### src/rtl/ascon_p_ctrl_if.sv
// Request/response handshake bundle between a client and the Ascon permutation controller.
// The client drives the request side and the controller drives the response side.
interface ascon_p_ctrl_if #(
    parameter int BW = 64
);
    logic              in_valid;
    logic              in_ready;
    logic [3:0]        in_nr;
    logic [5*BW-1:0]   in_state;
    logic              out_valid;
    logic              out_ready;
    logic [5*BW-1:0]   out_state;

    modport master (
        output in_valid, in_nr, in_state, out_ready,
        input  in_ready, out_valid, out_state
    );

    modport slave (
        input  in_valid, in_nr, in_state, out_ready,
        output in_ready, out_valid, out_state
    );
endinterface

### src/rtl/ascon_p_ctrl.sv


module ascon_p_ctrl #(
    parameter int BW = 64
) (
    input  logic              clk,
    input  logic              rstn,
    ascon_p_ctrl_if.slave     bus,
    output logic [3:0]        core_round,
    output logic [5*BW-1:0]   core_s_in,
    input  logic [5*BW-1:0]   core_s_out
);
    localparam logic [1:0] IDLE = 2'd0;
    localparam logic [1:0] RUN  = 2'd1;
    localparam logic [1:0] CAPT = 2'd2;
    localparam logic [1:0] DONE = 2'd3;

    logic [1:0]      fsm_q, fsm_d;
    logic [3:0]      rnd_q, rnd_d;
    logic [3:0]      cnt_q, cnt_d;
    logic [5*BW-1:0] state_q, state_d;
    logic [5*BW-1:0] out_state_q, out_state_d;
    logic            out_valid_q, out_valid_d;
    logic            first_q, first_d;
    logic [3:0]      nr_eff_s;

    assign nr_eff_s      = (bus.in_nr > 4'd12) ? 4'd12 : bus.in_nr;
    assign bus.in_ready  = rstn && (fsm_q == IDLE);
    assign bus.out_valid = out_valid_q;
    assign bus.out_state = out_state_q;
    assign core_round    = rnd_q;
    // The core's own output is fed back from the second RUN cycle onward.
    assign core_s_in     = ((fsm_q == RUN) && !first_q) ? core_s_out : state_q;

    // Next-state logic for the request/round/capture sequence.
    always_comb begin
        fsm_d       = fsm_q;
        rnd_d       = rnd_q;
        cnt_d       = cnt_q;
        state_d     = state_q;
        out_state_d = out_state_q;
        out_valid_d = out_valid_q;
        first_d     = first_q;
        case (fsm_q)
            IDLE: begin
                if (bus.in_valid && bus.in_ready) begin
                    state_d = bus.in_state;
                    if (nr_eff_s == 4'd0) begin
                        out_state_d = bus.in_state;
                        out_valid_d = 1'b1;
                        cnt_d       = 4'd0;
                        fsm_d       = DONE;
                    end else begin
                        rnd_d   = 4'd12 - nr_eff_s;
                        cnt_d   = nr_eff_s;
                        first_d = 1'b1;
                        fsm_d   = RUN;
                    end
                end else begin
                    fsm_d = IDLE;
                end
            end
            RUN: begin
                rnd_d   = rnd_q + 4'd1;
                cnt_d   = cnt_q - 4'd1;
                first_d = 1'b0;
                if (rnd_q == 4'd11) begin
                    fsm_d = CAPT;
                end else begin
                    fsm_d = RUN;
                end
            end
            CAPT: begin
                out_state_d = core_s_out;
                out_valid_d = 1'b1;
                fsm_d       = DONE;
            end
            DONE: begin
                if (bus.out_ready) begin
                    out_valid_d = 1'b0;
                    fsm_d       = IDLE;
                end else begin
                    fsm_d = DONE;
                end
            end
            default: begin
                out_valid_d = 1'b0;
                fsm_d       = IDLE;
            end
        endcase
    end

    // State registers with synchronous active-low reset.
    always_ff @(posedge clk) begin
        if (!rstn) begin
            fsm_q       <= IDLE;
            rnd_q       <= 4'd0;
            cnt_q       <= 4'd0;
            state_q     <= '0;
            out_state_q <= '0;
            out_valid_q <= 1'b0;
            first_q     <= 1'b0;
        end else begin
            fsm_q       <= fsm_d;
            rnd_q       <= rnd_d;
            cnt_q       <= cnt_d;
            state_q     <= state_d;
            out_state_q <= out_state_d;
            out_valid_q <= out_valid_d;
            first_q     <= first_d;
        end
    end
endmodule

### src/flat_wrapper.sv
// flat-port wrapper written by rule: the top's interface ports become plain ports
module ascon_p_ctrl_flat 
#(
    parameter int BW = 64
)
  (clk, rstn, core_round, core_s_in, core_s_out, bus_in_valid, bus_in_nr, bus_in_state, bus_out_ready, bus_in_ready, bus_out_valid, bus_out_state);
  ascon_p_ctrl_if #(.BW(BW)) bus_i ();
  input  logic clk;
  input  logic rstn;
  output logic [3:0] core_round;
  output logic [5*BW-1:0] core_s_in;
  input  logic [5*BW-1:0] core_s_out;
  input wire logic [$bits(bus_i.in_valid)-1:0] bus_in_valid;
  input wire logic [$bits(bus_i.in_nr)-1:0] bus_in_nr;
  input wire logic [$bits(bus_i.in_state)-1:0] bus_in_state;
  input wire logic [$bits(bus_i.out_ready)-1:0] bus_out_ready;
  output wire logic [$bits(bus_i.in_ready)-1:0] bus_in_ready;
  output wire logic [$bits(bus_i.out_valid)-1:0] bus_out_valid;
  output wire logic [$bits(bus_i.out_state)-1:0] bus_out_state;
  assign bus_i.in_valid = bus_in_valid;
  assign bus_i.in_nr = bus_in_nr;
  assign bus_i.in_state = bus_in_state;
  assign bus_i.out_ready = bus_out_ready;
  assign bus_in_ready = bus_i.in_ready;
  assign bus_out_valid = bus_i.out_valid;
  assign bus_out_state = bus_i.out_state;
  ascon_p_ctrl #(.BW(BW)) u_core (.clk(clk), .rstn(rstn), .bus(bus_i), .core_round(core_round), .core_s_in(core_s_in), .core_s_out(core_s_out));
endmodule
### config.mk
export PLATFORM = ihp-sg13g2
export DESIGN_NAME = ascon_p_ctrl_flat
export DESIGN_NICKNAME = d
export VERILOG_FILES = /design/src/rtl/ascon_p_ctrl_if.sv /design/src/rtl/ascon_p_ctrl.sv /design/src/flat_wrapper.sv
export SDC_FILE = /design/constraint.sdc
export NUM_CORES = 1
export LEC_CHECK = 0
export BUFFER_PORTS_ARGS = -buffer_cell sg13g2_buf_2
export CAP_MARGIN = 25
export CORE_MARGIN = 20
export CORE_UTILIZATION = 35
export CTS_CLUSTER_DIAMETER = 200
export DETAILED_ROUTE_END_ITERATION = 8
export GPL_TIMING_DRIVEN = 0
export MAX_ROUTING_LAYER = Metal4
export PLACE_DENSITY_LB_ADDON = 0.08
export SYNTH_ARGS = -nofsm -noshare
export SYNTH_HDL_FRONTEND = slang
export SYNTH_SLANG_ARGS = --single-unit
### constraint.sdc
create_clock -name clk -period 1.8 [get_ports clk]
set_clock_uncertainty 0.15 [all_clocks]
set_input_delay 0.18 -clock clk [delete_from_list [all_inputs] [get_ports clk]]
set_output_delay 0.18 -clock clk [all_outputs]
set_load 0.05 [all_outputs]
==> results of run 1 <==
[what timing repair did]
item | 4_1_cts | 5_1_grt
gates resized for setup | 774 | 153
setup buffers | 33 | 17
pin swaps | 9 | 22
endpoints found under the hold margin | 647 | 0
hold buffers | 653 | 0
cloned | 0 | 0
setup endpoints to repair | 838 | 680
[worst min-delay path: cells and delay by family]
| family | cells | cell delay [ns] |
|---|---|---|
| AND/OR/NAND/NOR | 2 | 0.14 |
| AO/OA/AOI/OAI | 2 | 0.13 |
| buffers and inverters | 1 | 0.08 |
[where the power goes]
group / switching [mW] / total [mW] / internal (mW)
Sequential: 0.218 / 20.5 / 20.2
Combinational: 4.03 / 7.86 / 3.82
Clock: 4.85 / 14.0 / 9.11
Total: 9.10 / 42.3 / 33.2
[layout make-up]
| cell class | count | area share (%) |
|---|---|---|
| plain buffers | 327 | 5.36 |
| tie cells | 648 | 4.42 |
| repair buffers | 2300 | 28.7 |
| inverters | 647 | 3.31 |
| diodes | 6 | 0.0307 |
| flip-flops and latches | 648 | 29.8 |
| multi-input cells | 1974 | 23.6 |
| clock buffers | 113 | 4.82 |
[kinds of logic (layout without fill, tap and decap cells)]
family / after synthesis / after routing / share of synthesized area, %
simple gates: 677 / 677 / 8.53
mux: 642 / 642 / 17.8
buf+inv: 983 / 3387 / 13.2
flops: 648 / 648 / 48.6
compound gates: 653 / 653 / 11.8
xor+xnor: 2 / 2 / 0.0444
other cells: 1 / 654 / 0.0111
[state kept, by name (all words and copies together) (netlist names)]
| name | cells |
|---|---|
| u_core.bus.out_state | 320 |
| u_core.bus.out_valid | 1 |
| u_core.core_round | 4 |
| u_core.first_q | 1 |
| u_core.fsm_q | 2 |
| u_core.state_q | 320 |
[final timing paths]
check | depth (start not counted) | slack (ns) | to
worst max register to register | 11 | 0.04 | u_core.bus.out_state[309]
worst max-delay path | 11 | -0.15 | core_s_in[124]
worst min-delay path | 5 | 0.08 | u_core.core_round[3]
worst min register to register | 2 | 0.13 | u_core.state_q[161]
[layout by cell type (no fill, tap or decap), types with 2 or more instances in the layout]
cell type,Yosys,layout
buf_8,50,219
antennanp,0,6
mux2_1,642,569
tiehi,1,648
and2_1,3,3
a221oi_1,322,322
mux2_2,0,73
xor2_1,2,2
buf_4,69,250
a21oi_1,5,5
inv_1,647,647
or2_1,4,3
buf_1,110,294
nand2_1,4,4
nand3_1,322,322
nor2b_1,3,3
nor2_1,328,327
nand4_1,2,2
dlygate4sd3_1,0,653
dfrbpq_1,648,647
o21ai_1,323,323
buf_16,32,214
a22oi_1,3,3
buf_2,75,1110
nor3_1,4,4
[per-layer routing]
metal	vias to the layer above	GRT usage, %	wire (um)
Metal4	0	0.950	11600
Metal3	1079	24.1	118000
Metal5	-	-	0
Metal2	18100	33.9	128000
Metal1	18400	-	-
==> reports/metrics.cfg, run 1 <==
[routing]
antenna_left=0
drc=0
drt-wirelength-per-cell_um=38.6
viasPerCell=5.63
wl_um=257000
drtIter0Drc=2307
vias=37500
firstDrtPassIters=5

[floorplanning]
io_pins=1294
die_area_mm2=0.223
die_y_um=472
start_util_pct=35.4
tapCellCount=0
rows=113
dieWidth_um=472
core_mm2=0.184

[timing]
worstMarginPinSlew_ns=0.436
tns_ns=-20.35
relSlewSlack_pct=82.6
period_share_pct=108
rsz0062_at_grt=yes
fmax_mhz=512
finalSetupViolCount=305
drv_fanout=2
finalCriticalPeriod_ns=1.95
slew_violations=0
fin_hold_ws_ns=0.0759
hold_violations=0
setup_slack_ns=-0.153

[synth]
ys.flop_type=dfrbpq_1
seq_area_frac_synth_pct=48.6
synth_cell_types=28
netlist_instances=3606
yosysWarnings=1
synth_area_mm2=0.0653
yosys.area.top_type=dfrbpq_1
synth_top_area_share_pct=48.6
synth_commonest_cells=dfrbpq_1 (648), inv_1 (647), mux2_1 (642)
ys_seq_elements=648
ys_top_cells_by_area=dfrbpq_1 (49%), mux2_1 (18%), a221oi_1 (7.2%)
yosysMostFrequentCell=dfrbpq_1
syn_avg_cell_area_um2=18.1

[critical_path]
path_cells=buf_8 > buf_16 > nand2b_2 > nor2_2 > buf_8 > buf_16 > buf_8 > buf_16 > buf_16 > mux2_2 > buf_8
critPathMaxFanout=8
slowest_stage=mux2_2
r2r-start=u_core.fsm_q[0]
slowest_delay_ns=0.21
cp.required_ns=1.47
crit_type=register to output port
critPathBufInv=8
startpoint_type=register
cp-end-kind=output port
crit_start=u_core.fsm_q[1]
arrival_ns=1.62
cp_top_family=buffers and inverters

[place]
dpl.hpwl_um=209000
postPlaceCellArea_mm2=0.0839
pre_cts_ws_ns=-0.739
port_buffers=1289
gp_congestion=0.801
dp_cells=5851

[layout]
fill_cells=9653
final_cells=6663
layout-drive-gt1-share_pct=28.1
final_util_pct=57.7
final_area_mm2=0.106
seq_area_mm2=0.0317
fin_nets=7292
synthToLayoutAreaGrowth_pct=63.0
multi_input_area_mm2=0.0251

[global_route]
overflow=0
antenna_found_initial=15
grt_pass1_wl_um=353000
grt_max_degree=17
grt_usage_pct=20.0
first_global_vias=39900

[cts]
cts_tree=done
h-tree-depth=4
cts_sinks=648
cts_root_buf=buf_16
clkSlewWorstSetupHoldPaths_ns=0.03
cts-buffers-inserted=98
clk_latency_ns=0.36
cts_buffer_depth=3

[status]
status=finished, violations left
violations=fanout limit, setup timing

[pwr]
irDropWorstVdd_uv=10300
power_density_mw_per_mm2=397
leakagePower_nw=5900
p_total_mw=42.3

[job]
maxCapViolations=0

[hold_path]
worstHoldStart=rstn
hold_path.class=primary input to register

(Power assumes the default switching activity.)
==> inputs of run 2 (changes only) <==
--- a/config.mk
+++ b/config.mk
@@ -8,7 +8,7 @@
 export BUFFER_PORTS_ARGS = -buffer_cell sg13g2_buf_2
 export CAP_MARGIN = 25
 export CORE_MARGIN = 20
-export CORE_UTILIZATION = 35
+export CORE_UTILIZATION = 40
 export CTS_CLUSTER_DIAMETER = 200
 export DETAILED_ROUTE_END_ITERATION = 8
 export GPL_TIMING_DRIVEN = 0
==> run 2 against run 1 <==
The run still ends with fanout limit, setup timing unresolved. Sequential power about the same. Combinational power is essentially flat. Sequential share of layout area increased by 0.24 points. Final cell count down 0.51%. Setup slack gained 0.045 ns. Global-route usage increased by 2.1 points. Count of clock-buffer cells in the layout unchanged. Via count increased by 2.9%. Non-clock buffer count down 32. Critical path depth shrank 1. Critical endpoint is now core_s_in[272].
==> reports/metrics.cfg, run 2 (synthesized netlist as in run 1, its figures left out) <==
[timing]
tns_ns=-15.55  ; was -20.35 ns
finalCriticalPeriod_ns=1.91  ; was 1.95 ns
relSlewSlack_pct=83.9  ; was 82.6%
fmax_mhz=524  ; was 512 MHz
worstMarginPinSlew_ns=0.403  ; was 0.436 ns
drv_fanout=1  ; was 2
rsz0062_at_grt=yes  ; unchanged
period_share_pct=106  ; was 108%
hold_violations=0  ; unchanged
finalSetupViolCount=290  ; was 305
slew_violations=0  ; unchanged
setup_slack_ns=-0.108  ; was -0.153 ns

[hold_path]
hold_path.class=primary input to register  ; unchanged
hold_path_depth=4  ; was 5

[layout]
layout_common_cells=buf_2 (1110), tiehi (648), inv_1 (647), dfrbpq_1 (647), dlygate4sd3_1 (636)  ; was buf_2 (1110), dlygate4sd3_1 (653), tiehi (648)
final_util_pct=65.3  ; was 57.7%
layout-drive-gt1-share_pct=27.6  ; was 28.1%
fin_nets=7260  ; was 7292
final_cells=6629  ; was 6663
layout_commonest_cell=buf_2  ; unchanged
final_area_mm2=0.106  ; about the same
synthToLayoutAreaGrowth_pct=61.7  ; was 63.0%

[critical_path]
critPathMaxFanout=8  ; unchanged
slowest_stage=mux2_1  ; was mux2_2
startpoint_type=register  ; unchanged
reg2reg_slack_ns=0.02  ; was 0.04 ns
r2r_cells=11  ; unchanged
cp-end-kind=output port  ; unchanged
arrival_ns=1.58  ; was 1.62 ns
slowest_delay_ns=0.20  ; was 0.21 ns
path_cells=buf_8 > buf_16 > nand2b_2 > nor2_2 > buf_8 > buf_16 > buf_16 > buf_8 > mux2_1 > buf_4  ; was buf_8 > buf_16 > nand2b_2 > nor2_2 > buf_8 > buf_16 > buf_8 > buf_16 > buf_16 > mux2_2 > buf_8
cp.required_ns=1.47  ; about the same
crit_type=register to output port  ; unchanged

[cts]
clk_latency_ns=0.34  ; was 0.36 ns
cts_sinks=648  ; unchanged
cts-buffers-inserted=98  ; unchanged
cts_root_buf=buf_16  ; unchanged
cts_buffer_depth=3  ; unchanged
clkSlewWorstSetupHoldPaths_ns=0.03  ; about the same
cts_tree=done  ; unchanged
h-tree-depth=4  ; unchanged

[routing]
viasPerCell=5.82  ; was 5.63
drtIter0Drc=3182  ; was 2307
drc=0  ; unchanged
vias=38600  ; was 37500
antenna_left=0  ; unchanged
drt-wirelength-per-cell_um=38.7  ; was 38.6 um
firstDrtPassIters=5  ; unchanged
wl_um=257000  ; about the same

[global_route]
grt_max_degree=17  ; unchanged
grt_usage_pct=22.0  ; was 20.0%
grt_pass1_wl_um=348000  ; was 353000 um
antenna_found_initial=7  ; was 15
overflow=0  ; unchanged
first_global_vias=39300  ; was 39900

[job]
maxCapViolations=0  ; unchanged

[status]
status=finished, violations left  ; unchanged
violations=fanout limit, setup timing  ; unchanged

[floorplanning]
tapCellCount=0  ; unchanged
io_pins=1294  ; unchanged
rows=106  ; was 113
start_util_pct=40.4  ; was 35.4%
die_y_um=444  ; was 472 um
dieWidth_um=444  ; was 472 um
core_mm2=0.162  ; was 0.184 mm^2
die_area_mm2=0.197  ; was 0.223 mm^2

[place]
postPlaceCellArea_mm2=0.0839  ; unchanged
pre_cts_ws_ns=-0.597  ; was -0.739 ns
dpl.hpwl_um=202000  ; was 209000 um
gp_congestion=0.797  ; was 0.801
dp_cells=5851  ; unchanged
port_buffers=1289  ; unchanged

[pwr]
irDropWorstVdd_uv=16400  ; was 10300 uV
power_density_mw_per_mm2=400  ; was 397 mW/mm^2
leakagePower_nw=4560  ; was 5900 nW

-- run 2: cell count changes in the layout (fill, tap and decap cells not counted) --
cell / before / now
or2_2: 1 / 0
dlygate4sd2_1: 0 / 1
dlygate4sd3_1: 653 / 636
mux2_1: 569 / 590
or2_1: 3 / 4
mux2_2: 73 / 52
buf_4: 250 / 224
antennanp: 6 / 4
buf_8: 219 / 235
buf_16: 214 / 201
buf_1: 294 / 301
-- run 2: cell type report --
type                            count  area [um^2]
Antenna cell                        4         21.8
Sequential cell                   648        31700
Buffer                            335         6060
Timing Repair Buffer             2260        29400
Fill cell                        7686        56200
Tie cell                          648         4700
Multi-Input combinational cell   1974        25000
Clock buffer                      113         5130
Inverter                          647         3520
-- run 2: power breakdown --
part	internal, mW	total [mW]	switching (mW)
logic	3.79	7.84	4.05
registers	20.2	20.5	0.229
clock network	9.11	14.0	4.84
-- run 2: per-stage QoR --
step                power [mW]  hold slack [ns]
finish                    42.3           0.0472
floorplan                 23.9            0.116
CTS                       41.9         0.000840
global placement          25.9            0.125
detailed placement        26.2            0.131
global route              43.2          0.00876
-- run 2: critical path, delay by kind of cell, from the launching register on --
kind	cells	cell delay [ns]
buffers and inverters	7	0.68
muxes	1	0.20
DFF	1	0.19
and+or+nand+nor	2	0.17
-- run 2: per-layer routing --
| metal | vias up | GRT usage [%] | routed length [um] |
|---|---|---|---|
| Metal5 | - | - | 0 |
| Metal4 | 0 | 0.908 | 13200 |
| Metal3 | 1510 | 26.0 | 115000 |
| Metal2 | 18800 | 38.3 | 128000 |
| Metal1 | 18300 | - | - |
-- run 2: repair_timing --
| action | 4_1_cts | 5_1_grt |
|---|---|---|
| endpoints found under the setup margin | 790 | 667 |
| setup buffers | 6 | 19 |
| hold buffers | 637 | 0 |
| endpoints found under the hold margin | 641 | 0 |
| resized for setup | 708 | 156 |
| gates cloned | 0 | 0 |
| pin swaps | 1 | 8 |
-- run 2: worst paths after layout --
check,from,to
worst max-delay path,u_core.fsm_q[1],core_s_in[272]
worst min-delay path,core_s_out[113],u_core.bus.out_state[113]
worst max register to register,u_core.fsm_q[0],u_core.bus.out_state[296]
worst min register to register,u_core.state_q[238],u_core.state_q[238]
==> inputs of run 3 (changes only) <==
--- a/config.mk
+++ b/config.mk
@@ -5,8 +5,8 @@
 export SDC_FILE = /design/constraint.sdc
 export NUM_CORES = 1
 export LEC_CHECK = 0
+export ABC_AREA = 1
 export BUFFER_PORTS_ARGS = -buffer_cell sg13g2_buf_2
-export CAP_MARGIN = 25
 export CORE_MARGIN = 20
 export CORE_UTILIZATION = 40
 export CTS_CLUSTER_DIAMETER = 200
==> run 3 against run 2 <==
The run still ends with fanout limit, setup timing unresolved. Largest cell class unchanged. Area after synthesis is 9.4% higher. Sequential share of layout area is 2.4 points lower. Sequential cell count stayed put. Highest routed layer unchanged. Global-route usage is 0.053 points lower. Non-clock buffer count is 145 higher. Wire length is 8.1% higher. Sequential power is 5% higher. Fmax is 1.6% lower. Critical path depth is 1 higher. Count of clock-buffer cells in the layout stayed put.
==> reports/metrics.cfg, run 3 <==
[critical_path]
slowest_stage=dfrbpq_1  ; was mux2_1
critPathMaxFanout=8  ; unchanged
cp.required_ns=1.47  ; about the same
startpoint_type=register  ; unchanged
critPathCapture=core_s_in[127]  ; was core_s_in[272]
crit_start=u_core.fsm_q[1]  ; unchanged
r2r-start=u_core.fsm_q[1]  ; was u_core.fsm_q[0]
path_cells=buf_8 > nor2_2 > nand2b_2 > buf_16 > buf_16 > buf_2 > buf_8 > buf_16 > buf_16 > o21ai_1 > buf_4  ; was buf_8 > buf_16 > nand2b_2 > nor2_2 > buf_8 > buf_16 > buf_16 > buf_8 > mux2_1 > buf_4
cp.depth=11  ; was 10
slowest_delay_ns=0.18  ; was 0.20 ns
reg2reg_slack_ns=-0.01  ; was 0.02 ns
reg2reg_to=u_core.state_q[288]  ; was u_core.bus.out_state[296]
cp-end-kind=output port  ; unchanged
crit_type=register to output port  ; unchanged
r2r_cells=12  ; was 11
arrival_ns=1.61  ; was 1.58 ns
critPathBufInv=8  ; was 7
cpMostUsedCell=buf_16
cp_top_family=buffers and inverters  ; unchanged

[synth]
yosysWarnings=1  ; unchanged
yosys.area.top_type=dfrbpq_1  ; unchanged
ys.flop_type=dfrbpq_1  ; unchanged
synth_commonest_cells=inv_1 (652), dfrbpq_1 (648), nand2_1 (647)  ; was dfrbpq_1 (648), inv_1 (647), mux2_1 (642)
netlist_instances=4962  ; was 3606
synth_top_area_share_pct=44.4  ; was 48.6%
seq_area_frac_synth_pct=44.4  ; was 48.6%
syn_avg_cell_area_um2=14.4  ; was 18.1 um^2
ys_top_cells_by_area=dfrbpq_1 (44%), o21ai_1 (8.2%), nand3_1 (8.2%)  ; was dfrbpq_1 (49%), mux2_1 (18%), a221oi_1 (7.2%)
synth_area_mm2=0.0715  ; was 0.0653 mm^2
ys_seq_elements=648  ; unchanged
synth_cell_types=21  ; was 28
yosysMostFrequentCell=inv_1  ; was dfrbpq_1

[place]
dp_cells=7283  ; was 5851
pre_cts_ws_ns=-1.02  ; was -0.597 ns
gp_congestion=0.804  ; was 0.797
dpl.hpwl_um=222000  ; was 202000 um
postPlaceCellArea_mm2=0.0906  ; was 0.0839 mm^2
port_buffers=1292  ; was 1289

[pwr]
combPwrFrac_pct=26.9  ; was 18.6%
p_total_mw=48.8  ; was 42.3 mW
leakagePower_nw=4990  ; was 4560 nW
irDropWorstVdd_uv=26200  ; was 16400 uV
seqPwrFrac_pct=44.4  ; was 48.4%
p_int_mw=36.3  ; was 33.1 mW
power_density_mw_per_mm2=426  ; was 400 mW/mm^2
power.net_switching_mw=12.4  ; was 9.12 mW
sw_frac_of_total_pct=25.5  ; was 21.6%
pwr-share-clk_pct=28.7  ; was 33.0%

[layout]
layout_common_cells=buf_2 (1174), inv_1 (651), tiehi (648)  ; was buf_2 (1110), tiehi (648), inv_1 (647), dfrbpq_1 (647), dlygate4sd3_1 (636)
layout_commonest_cell=buf_2  ; unchanged
layout-drive-gt1-share_pct=33.9  ; was 27.6%
fill_cells=9000  ; was 7686
final_util_pct=64.7  ; was 65.3%
final_area_mm2=0.115  ; was 0.106 mm^2
synthToLayoutAreaGrowth_pct=60.4  ; was 61.7%
fin_nets=8697  ; was 7260
final_cells=8070  ; was 6629

[timing]
fin_hold_ws_ns=0.0677  ; was 0.0472 ns
hold_violations=0  ; unchanged
rsz0062_at_grt=yes  ; unchanged
finalSetupViolCount=178  ; was 290
tns_ns=-6.65  ; was -15.55 ns
drv_fanout=1  ; unchanged
setup_slack_ns=-0.139  ; was -0.108 ns
fmax_mhz=516  ; was 524 MHz
period_share_pct=108  ; was 106%
worstMarginPinSlew_ns=0.436  ; was 0.403 ns
finalCriticalPeriod_ns=1.94  ; was 1.91 ns
slew_violations=0  ; unchanged
relSlewSlack_pct=82.6  ; was 83.9%

[cts]
cts_sinks=648  ; unchanged
h-tree-depth=4  ; unchanged
clkSlewWorstSetupHoldPaths_ns=0.03  ; about the same
cts-buffers-inserted=98  ; unchanged
cts_buffer_depth=3  ; unchanged
clk_latency_ns=0.36  ; was 0.34 ns
cts_tree=done  ; unchanged
cts_root_buf=buf_16  ; unchanged

[global_route]
antenna_found_initial=12  ; was 7
first_global_vias=45200  ; was 39300
overflow=0  ; unchanged
grt_max_degree=17  ; unchanged
grt_pass1_wl_um=380000  ; was 348000 um
grt_usage_pct=22.0  ; about the same

[routing]
dr_wl_metal3_um=128000  ; was 115000 um
wirelength_metal2_um=135000  ; was 128000 um
firstDrtPassIters=5  ; unchanged
viasPerCell=5.56  ; was 5.82
drt-wirelength-per-cell_um=34.4  ; was 38.7 um
drtIter0Drc=3130  ; was 3182
wl_um=278000  ; was 257000 um
route.metal4.wl_um=15400  ; was 13200 um
vias=44900  ; was 38600
antenna_left=0  ; unchanged
drc=0  ; unchanged

[floorplanning]
rows=111  ; was 106
core_mm2=0.177  ; was 0.162 mm^2
start_util_pct=40.3  ; was 40.4%
tapCellCount=0  ; unchanged
dieWidth_um=463  ; was 444 um
die_y_um=463  ; was 444 um
die_area_mm2=0.214  ; was 0.197 mm^2
io_pins=1294  ; unchanged

[status]
violations=fanout limit, setup timing  ; unchanged
status=finished, violations left  ; unchanged

[hold_path]
hold_path.class=primary input to register  ; unchanged
worstHoldStart=core_s_out[6]  ; was core_s_out[113]

[job]
maxCapViolations=0  ; unchanged

[run 3: final cells by class]
type / count / area [um^2] / share of cell area (%)
Sequential cell: 648 / 31700 / 27.7
Timing Repair Buffer: 2354 / 31200 / 27.2
Multi-Input combinational cell: 3261 / 31200 / 27.2
Buffer: 386 / 7010 / 6.11
Clock buffer: 113 / 5130 / 4.47
Tie cell: 648 / 4700 / 4.10
Inverter: 652 / 3550 / 3.10
Antenna cell: 8 / 43.5 / 0.0380
[run 3: cells by family (layout without fill, tap and decap cells)]
kind of cell / Yosys count / count (layout) / synth area share (%)
compound gates: 974 / 974 / 12.4
xor+xnor: 2 / 2 / 0.0406
buf+inv: 1052 / 3505 / 12.8
flops: 648 / 648 / 44.4
other cells: 1 / 656 / 0.0102
simple gates: 2285 / 2285 / 30.4
[run 3: worst min-delay path by stage]
stage                     depth (start not counted)  slack, ns                        end
final                                             7       0.07    u_core.bus.out_state[6]
after global routing                              7      0.008  u_core.bus.out_state[231]
after global placement                            2       0.13       u_core.bus.out_valid
after detailed placement                          2       0.14        u_core.state_q[168]
after floorplan                                   2       0.12          u_core.state_q[0]
after CTS                                         7     0.0001    u_core.bus.out_state[6]
[run 3: worst reg2reg max path, delay by kind of cell (launching register included)]
family                 cells  stage delay, ns
flip-flops                 1            0.19
AND/OR/NAND/NOR            3            0.24
AO/OA/AOI/OAI              1            0.09
buffers and inverters      8            1.00
[run 3: power groups by stage]
| stage | clock network (mW) | logic (mW) | registers (mW) |
|---|---|---|---|
| 2_1_floorplan | 0 | 5.57 | 22.8 |
| 3_3_place_gp | 0 | 9.93 | 21.7 |
| 3_5_place_dp | 0 | 10.3 | 21.7 |
| 4_1_cts | 14.0 | 11.9 | 21.6 |
| 5_1_grt | 14.5 | 13.7 | 21.7 |
| 6_report | 14.0 | 13.1 | 21.6 |
[run 3: layer usage]
layer   share of wire (%)  track usage (%)  vias up
Metal1                  -                -    21800
Metal2                 48             37.1    21300
Metal3                 46             26.7     1764
Metal4                5.5             1.04        0
Metal5                  0                -        -
[run 3: what timing repair did]
item                       in CTS  in global routing
setup buffers                  24                 80
hold endpoints to repair      646                  0
pin swaps                      22                 61
setup endpoints to repair     842                791
resized for setup             588                640
hold buffers                  578                  0
